<file path="src/rtl/biset_arbiter.sv">
// Round-robin arbiter granting one of REQUESTERS masters access to a BiSet register-file bus,
// with a bounded wait for bus_ack_i and a one-cycle done_o pulse per completed transaction.
module biset_arbiter #(
  parameter int unsigned REQUESTERS = 2,
  parameter int unsigned ADDR_W     = 16,
  parameter int unsigned TIMEOUT    = 15
) (
  input  logic                                 clk_i,
  input  logic                                 rst_ni,
  input  logic [REQUESTERS-1:0]                req_i,
  input  logic [REQUESTERS-1:0]                write_i,
  input  logic [REQUESTERS-1:0][ADDR_W-1:0]    addr_i,
  input  logic [REQUESTERS-1:0][31:0]          wdata_i,
  output logic [REQUESTERS-1:0]                done_o,
  output logic                                 err_o,
  output logic [31:0]                          rdata_o,
  output logic                                 bus_valid_o,
  output logic                                 bus_write_o,
  output logic [ADDR_W-1:0]                    bus_addr_o,
  output logic [31:0]                          bus_wdata_o,
  input  logic                                 bus_ack_i,
  input  logic [31:0]                          bus_rdata_i
);

  localparam int unsigned IdxW = (REQUESTERS > 1) ? $clog2(REQUESTERS) : 1;
  localparam int unsigned SumW = IdxW + 1;
  localparam logic [SumW-1:0] ReqN       = SumW'(REQUESTERS);
  localparam logic [IdxW-1:0] LastIdx    = IdxW'(REQUESTERS - 1);
  localparam logic [7:0]      TimeoutVal = 8'(TIMEOUT);

  typedef enum logic [1:0] {StIdle, StIssue, StWait, StResp} state_e;

  state_e              state_q, state_d;
  logic [IdxW-1:0]     gnt_q, gnt_d;
  logic [7:0]          cnt_q, cnt_d;
  logic                write_q, write_d;
  logic [ADDR_W-1:0]   addr_q, addr_d;
  logic [31:0]         wdata_q, wdata_d;
  logic                err_q, err_d;
  logic [31:0]         rdata_q, rdata_d;

  logic                pick_found;
  logic [IdxW-1:0]     pick_idx;
  logic [SumW-1:0]     rr_sum;
  logic [IdxW-1:0]     rr_cand;

  // gnt_q doubles as the round-robin pointer: search starts one past the last grant.
  always_comb begin
    pick_found = 1'b0;
    pick_idx   = '0;
    rr_sum     = '0;
    rr_cand    = '0;
    for (int unsigned k = 1; k <= REQUESTERS; k++) begin
      rr_sum  = {1'b0, gnt_q} + SumW'(k);
      rr_cand = (rr_sum >= ReqN) ? IdxW'(rr_sum - ReqN) : IdxW'(rr_sum);
      if (!pick_found && req_i[rr_cand]) begin
        pick_found = 1'b1;
        pick_idx   = rr_cand;
      end
    end
  end

  always_comb begin
    state_d = state_q;
    gnt_d   = gnt_q;
    cnt_d   = cnt_q;
    write_d = write_q;
    addr_d  = addr_q;
    wdata_d = wdata_q;
    err_d   = err_q;
    rdata_d = rdata_q;
    case (state_q)
      StIdle: begin
        if (pick_found) begin
          gnt_d   = pick_idx;
          write_d = write_i[pick_idx];
          addr_d  = addr_i[pick_idx];
          wdata_d = wdata_i[pick_idx];
          state_d = StIssue;
        end
      end
      StIssue: begin
        cnt_d   = TimeoutVal;
        state_d = StWait;
      end
      StWait: begin
        // Ack wins even on the cycle the counter has run out.
        if (bus_ack_i) begin
          rdata_d = write_q ? '0 : bus_rdata_i;
          err_d   = 1'b0;
          state_d = StResp;
        end else if (cnt_q == '0) begin
          rdata_d = '0;
          err_d   = 1'b1;
          state_d = StResp;
        end else begin
          cnt_d = cnt_q - 8'd1;
        end
      end
      StResp:  state_d = StIdle;
      default: state_d = StIdle;
    endcase
  end

  always_ff @(posedge clk_i or negedge rst_ni) begin
    if (!rst_ni) begin
      state_q <= StIdle;
      gnt_q   <= LastIdx;
      cnt_q   <= '0;
      write_q <= 1'b0;
      addr_q  <= '0;
      wdata_q <= '0;
      err_q   <= 1'b0;
      rdata_q <= '0;
    end else begin
      state_q <= state_d;
      gnt_q   <= gnt_d;
      cnt_q   <= cnt_d;
      write_q <= write_d;
      addr_q  <= addr_d;
      wdata_q <= wdata_d;
      err_q   <= err_d;
      rdata_q <= rdata_d;
    end
  end

  always_comb begin
    done_o = '0;
    if (state_q == StResp) begin
      done_o[gnt_q] = 1'b1;
    end
  end

  assign bus_valid_o = (state_q == StIssue) || (state_q == StWait);
  assign bus_write_o = write_q;
  assign bus_addr_o  = addr_q;
  assign bus_wdata_o = wdata_q;
  assign err_o       = err_q;
  assign rdata_o     = rdata_q;

endmodule

</file>
<file path="config.mk">
export PLATFORM = ihp-sg13g2
export DESIGN_NAME = biset_arbiter
export DESIGN_NICKNAME = d
export VERILOG_FILES = /design/src/rtl/biset_arbiter.sv
export SDC_FILE = /design/constraint.sdc
export NUM_CORES = 1
export LEC_CHECK = 0
export BUFFER_PORTS_ARGS = -buffer_cell sg13g2_buf_2
export CAP_MARGIN = 30
export CORE_MARGIN = 25
export CORE_UTILIZATION = 42
export DETAILED_ROUTE_END_ITERATION = 10
export HOLD_SLACK_MARGIN = 0.06
export PLACE_DENSITY_LB_ADDON = 0.12
export SYNTH_ARGS = -nofsm -noshare
export SYNTH_HDL_FRONTEND = slang
export SYNTH_SLANG_ARGS = --single-unit
</file>
<file path="constraint.sdc">
create_clock -name clk_i -period 1.2 [get_ports clk_i]
set_clock_uncertainty 0.05 [all_clocks]
set_input_delay 0.06 -clock clk_i [delete_from_list [all_inputs] [get_ports clk_i]]
set_output_delay 0.06 -clock clk_i [all_outputs]
set_load 0.005 [all_outputs]
</file>
==> results of run 1 <==
-- per-layer routing --
layer / vias up / global-route usage [%] / wire [um]
Metal1: 2241 / - / -
Metal2: 2012 / 22.4 / 13200
Metal3: 90 / 13.7 / 10600
Metal4: 0 / 0 / 444
Metal5: - / 0 / 0
-- cell type report --
cell class | instances | area, um2 | share of cell area, %
clock inverter | 3 | 16.3 | 0.122
timing repair buffer | 420 | 4840 | 36.1
clock buffer | 17 | 749 | 5.59
multi-input combinational | 225 | 3040 | 22.7
sequential | 93 | 4560 | 34.0
inverter | 37 | 201 | 1.50
-- flip-flops by register name, summed over array words and instances, names as in the netlist --
name	cells
bus_wdata_o	32
rdata_o	32
bus_addr_o	16
cnt_q	8
state_q	2
bus_write_o	1
err_o	1
gnt_q	1
-- worst min-delay path: stages --
cell and delay [ns]:
buf_2 0.06, o21ai_1 0.13, buf_2 0.12, mux2_1 0.09
-- synthesized netlist by cell type --
cell type | n | area (um2)
nor2b_1 | 3 | 27.2
and2_1 | 1 | 9.07
buf_4 | 7 | 102
nor3_1 | 1 | 9.07
a21o_1 | 2 | 25.4
inv_1 | 37 | 201
buf_2 | 7 | 63.5
nor4_2 | 1 | 21.8
and3_1 | 1 | 12.7
nor2_1 | 6 | 43.5
or2_1 | 3 | 27.2
nor2_2 | 1 | 10.9
o21ai_1 | 44 | 399
buf_1 | 3 | 21.8
or3_1 | 2 | 25.4
nand4_1 | 1 | 10.9
mux2_1 | 98 | 1780
nor4_1 | 5 | 54.4
or2_2 | 1 | 10.9
nand3_1 | 4 | 36.3
mux2_2 | 1 | 20.0
nor2b_2 | 1 | 12.7
or4_1 | 1 | 14.5
a22oi_1 | 32 | 347
nor3_2 | 1 | 16.3
nand2_1 | 9 | 65.3
a21oi_1 | 4 | 36.3
buf_8 | 12 | 283
dfrbpq_1 | 93 | 4560
nand2b_1 | 1 | 9.07
nand2b_2 | 1 | 14.5
-- power by group through the flow --
stage | registers, uW | logic, uW | clock network [uW]
CTS | 6660 | 4290 | 2970
global placement | 6660 | 3920 | 0
detailed placement | 6670 | 3990 | 0
finish | 6650 | 4280 | 2920
global route | 6770 | 4650 | 3090
floorplan | 6580 | 2180 | 0
-- through the flow --
step                      power, uW  hold slack, ns  cells  util, %
after floorplan                8770           0.107    384        -
after global placement        10600           0.200    637     54.8
after detailed placement      10700           0.208    638     54.8
after CTS                     13900          0.0266    793     70.4
after global routing          14500           0.228    795     70.5
final                         13800           0.188    795     70.5
-- timing repair --
item | 4_1_cts | 5_1_grt
hold buffers | 133 | 1
gates resized for setup | 2 | 2
setup endpoints to repair | 7 | 14
setup buffers | 2 | 1
hold endpoints to repair | 87 | 1
pin swaps | 0 | 1
-- path summary, 6_finish.rpt --
| path | from | endpoint | slack (ns) | cells after the start |
|---|---|---|---|---|
| worst max-delay path | state_q[0] | rdata_o[21] | 0.05 | 6 |
| worst min-delay path | req_i[0] | bus_write_o | 0.19 | 4 |
| worst max register to register | state_q[0] | rdata_o[21] | 0.05 | 6 |
| worst min register to register | err_o | err_o | 0.23 | 2 |
| max in group asynchronous | rst_ni | bus_wdata_o[15] | 0.30 | 4 |
| min in group asynchronous | rst_ni | bus_wdata_o[24] | 0.34 | 2 |
-- kinds of logic after synthesis --
logic type,share of synthesized area (%)
muxes,21.8
DFF,55.1
AOI/OAI and AO/OA,9.78
buffers and inverters,8.12
and+or+nand+nor,5.22
==> impl_metrics.json, run 1 <==
{
  "syn_nets": 519,
  "drv_slew": 0,
  "dieArea_mm2": 0.0362,
  "tns_ns": 0,
  "clock.fmax_ghz": 0.869,
  "synth-seq-cells": 93,
  "crit_family": "simple AND/OR/NAND/NOR gates",
  "leakage_uw": 0.502,
  "clkTransAtPathRegs_ns": 0.03,
  "finalCriticalPeriod_ns": 1.15,
  "fin_crit_sh_pct": 95.9,
  "worst_pin_slew_ns": 0.264,
  "maxCapViolCount": 0,
  "rsz0062_at_grt": "yes",
  "synth_warnings": 1,
  "fin_nets": 929,
  "drc": 0,
  "crit_buf_inv": 2,
  "tap_cells": 0,
  "grt_pass1_vias": 4620,
  "fp.dieH_um": 190,
  "dr.pass1.iters": 4,
  "worst_ep_arrival_time_ns": 1.27,
  "layout_common_cells": "buf_2 (239), dlygate4sd3_1 (134), mux2_1 (98), dfrbpq_1 (92), o21ai_1 (44)",
  "ant_nets": 0,
  "portBuffers": 219,
  "p_seq_share_pct": 48.0,
  "switchingPower_uw": 3220,
  "p_per_area_mw_per_mm2": 1030,
  "final_common_cell": "buf_2",
  "die_w_um": 190,
  "critical_path.max_stage_delay_ns": 0.22,
  "routabilityCongestion": 0.583,
  "area_growth_pct": 62.2,
  "violations": "fanout limit",
  "hp-class": "in -> reg",
  "drt-initial-drc-count": 207,
  "grt_pass1_wl_um": 35000,
  "finalWirelength_um": 24200,
  "dpl_cell_area_mm2": 0.0104,
  "path_cells": "nand2b_2 > buf_1 > nor3_2 > buf_2 > a22oi_1 > o21ai_1",
  "power_frac_comb_pct": 30.9,
  "syn_area_mm2": 0.00827,
  "vias": 4343,
  "synth.yosys.seq_area_share_pct": 55.1,
  "startpoint_type": "flop",
  "cts_sinks": 93,
  "final_area_mm2": 0.0134,
  "p_int_uw": 10600,
  "post-place-ws_ns": -0.0228,
  "status": "finished with violations",
  "crit_required_ns": 1.32,
  "rows": 36,
  "grt_usage_pct": 8.77,
  "max_slew_margin_pct": 89.5,
  "start_util_pct": 43.5,
  "worst-path-max-fanout": 8,
  "end_kind": "flop",
  "finalHoldViolCount": 0,
  "cts_buffers": 17,
  "path_class": "reg -> reg",
  "clockPowerShare_pct": 21.1,
  "fillers": 787,
  "grt_max_degree": 17,
  "syn_inst": 384,
  "drv_fanout": 1,
  "postSynthAreaPerCell_um2": 21.5,
  "setup_ws_ns": 0.0488,
  "ir_worst_vdd_mv": 54.5,
  "layout-drive-gt1-share_pct": 34.6,
  "core_area_mm2": 0.0190,
  "wire_per_inst_um": 30.5,
  "clock_latency_ns": 0.29,
  "synth_cell_types": 31,
  "cts_max_path_buffers": 2,
  "root_buffer": "buf_8",
  "slowest_stage": "nor3_2",
  "ios": 220,
  "dp_hpwl_um": 17500,
  "n_antenna_cell": 0,
  "tritoncts": "built",
  "grt_antenna_before_repair": 0,
  "switching_share_pct": 23.3,
  "setup_viol": 0,
  "gr-total-overflow": 0,
  "htree_levels": 4,
  "vias_per_cell": 5.46
}
Note: power is estimated with default switching activity, not from simulation.
==> inputs of run 2 (changes only) <==
ABC_AREA = 1   (was not set)
==> impl_metrics.json, run 2 <==
{
  "fillers": 791,
  "hp-class": "in -> reg",
  "final_common_cell": "buf_2",
  "path_class": "reg -> reg",
  "syn_nets": 629,
  "dp_hpwl_um": 18400,
  "violations": "fanout limit, setup timing",
  "worst_pin_slew_ns": 0.243,
  "yosys.area.top_type_share_pct": 57.5,
  "grt_pass1_vias": 5253,
  "synth-seq-cells": 93,
  "vias_per_cell": 5.53,
  "routabilityCongestion": 0.609,
  "ir_worst_vdd_mv": 17.7,
  "htree_levels": 4,
  "max_slew_margin_pct": 90.3,
  "post-place-ws_ns": -0.00393,
  "multiInputGateArea_mm2": 0.00271,
  "path_cells": "nor2_2 > nand3_1 > nor3_2 > nand3_1 > a21oi_2 > buf_4 > buf_8 > o21ai_1",
  "cts_max_path_buffers": 2,
  "crit_required_ns": 1.36,
  "synthTopCellsByCount": "dfrbpq_1 (93), nand2_1 (76), o21ai_1 (68)",
  "wire_per_inst_um": 28.1,
  "hold_ws_ns": 0.0894,
  "cts_sinks": 93,
  "maxCapViolCount": 0,
  "yosys.area.top_type": "dfrbpq_1",
  "status": "finished with violations",
  "setup_ws_ns": -0.00728,
  "clock_latency_ns": 0.34,
  "instances_no_fill": 939,
  "gr-total-overflow": 0,
  "startpoint_type": "flop",
  "leakage_uw": 0.434,
  "worst-path-max-fanout": 8,
  "worst_ep_arrival_time_ns": 1.37,
  "layout-drive-gt1-share_pct": 29.5,
  "core_area_mm2": 0.0181,
  "rsz0062_at_grt": "yes",
  "crit_buf_inv": 2,
  "syn_inst": 494,
  "setup_viol": 2,
  "synth_warnings": 1,
  "finalHoldViolCount": 0,
  "die_w_um": 187,
  "synthFlopType": "dfrbpq_1",
  "clkTransAtPathRegs_ns": 0.04,
  "crit_top_cell": "nand3_1",
  "portBuffers": 219,
  "cts_buffers": 17,
  "dr.pass1.iters": 5,
  "postSynthAreaPerCell_um2": 16.0,
  "drv_fanout": 1,
  "p_per_area_mw_per_mm2": 961,
  "fin_crit_sh_pct": 101,
  "rows": 35,
  "fp.dieH_um": 187,
  "end_kind": "flop",
  "yosysMostFrequentCell": "dfrbpq_1",
  "dp.cells": 764,
  "tritoncts": "built",
  "tap_cells": 0,
  "n_antenna_cell": 0,
  "drt-initial-drc-count": 300,
  "dieArea_mm2": 0.0351,
  "vias": 5192,
  "synth.yosys.seq_area_share_pct": 57.5,
  "finalCriticalPeriod_ns": 1.21,
  "drv_slew": 0,
  "clock.fmax_ghz": 0.828,
  "finalWirelength_um": 26400,
  "slowest_stage": "dfrbpq_2",
  "root_buffer": "buf_4",
  "critical_path.max_stage_delay_ns": 0.19,
  "regArea_mm2": 0.00456,
  "grt_antenna_before_repair": 0,
  "fin_nets": 1061,
  "start_util_pct": 43.7,
  "area_growth_pct": 66.7,
  "synth_area_leaders": "dfrbpq_1 (58%), o21ai_1 (7.8%), nand2_1 (7.0%)",
  "grt_max_degree": 17,
  "grt_pass1_wl_um": 38600,
  "drc": 0,
  "ant_nets": 0,
  "synth_cell_types": 19,
  "ios": 220,
  "layout_common_cells": "buf_2 (239), dlygate4sd3_1 (132), dfrbpq_1 (91), buf_1 (79), nand2_1 (72)",
  "grt_usage_pct": 9.75,
  "crit_family": "simple AND/OR/NAND/NOR gates",
  "syn_area_mm2": 0.00792
}
## run 2: cells by family after synthesis
family	after synthesis	synth area share [%]
buffers and inverters	101	8.41
flip-flops	93	57.5
XOR/XNOR	2	0.367
AO/OA/AOI/OAI	136	16.0
AND/OR/NAND/NOR	162	17.6
## run 2: report_power, final
part           switching (uW)  total, uW  internal, uW
Sequential                463       6560          6100
Clock                     835       1960          1130
Combinational            2130       4170          2040
## run 2: worst min-delay path, delay by kind of cell
family	cells	cell delay, ns
AOI/OAI and AO/OA	2	0.13
buffers and inverters	3	0.21
## run 2: stage by stage
stage	total power, uW	util, %	TNS (ns)	area [um2]
global placement	10200	57.4	0	10400
floorplan	8220	-	-0.904	7920
global route	13400	72.9	-1.10	13200
finish	12700	72.9	-0.00916	13200
detailed placement	10300	57.4	-0.00786	10400
CTS	12500	72.1	0	13000
## run 2: final cells by class
cell class                 count  area share [%]
clock buffer                  29            3.63
clock inverter                 3           0.124
inverter                      65            2.68
multi-input combinational    300            20.6
sequential                    93            34.6
timing repair buffer         449            38.4
## run 2: worst paths after layout
| check | from | endpoint | slack (ns) | cells after the start |
|---|---|---|---|---|
| setup / recovery | cnt_q[0] | rdata_o[21] | -0.007 | 8 |
| hold / removal | req_i[1] | gnt_q | 0.09 | 5 |
| setup reg to reg | cnt_q[0] | rdata_o[21] | -0.007 | 8 |
| hold reg to reg | bus_wdata_o[15] | bus_wdata_o[15] | 0.24 | 2 |
| max in group asynchronous | rst_ni | cnt_q[2] | 0.36 | 4 |
| min in group asynchronous | rst_ni | bus_addr_o[12] | 0.29 | 2 |
## run 2: what timing repair did
| item | 4_1_cts | 5_1_grt |
|---|---|---|
| hold endpoints to repair | 87 | 0 |
| endpoints found under the setup margin | 3 | 50 |
| hold buffers | 132 | 0 |
| gates resized for setup | 0 | 17 |
| pin swaps | 0 | 4 |
| setup buffers | 1 | 10 |
| cloned | 0 | 0 |
## run 2: routing by layer
metal,global-route usage [%],wire (um),vias to the layer above
Metal1,-,-,2605
Metal2,24.3,13700,2407
Metal3,15.3,11600,180
Metal4,0.396,1140,0
Metal5,0,0,-
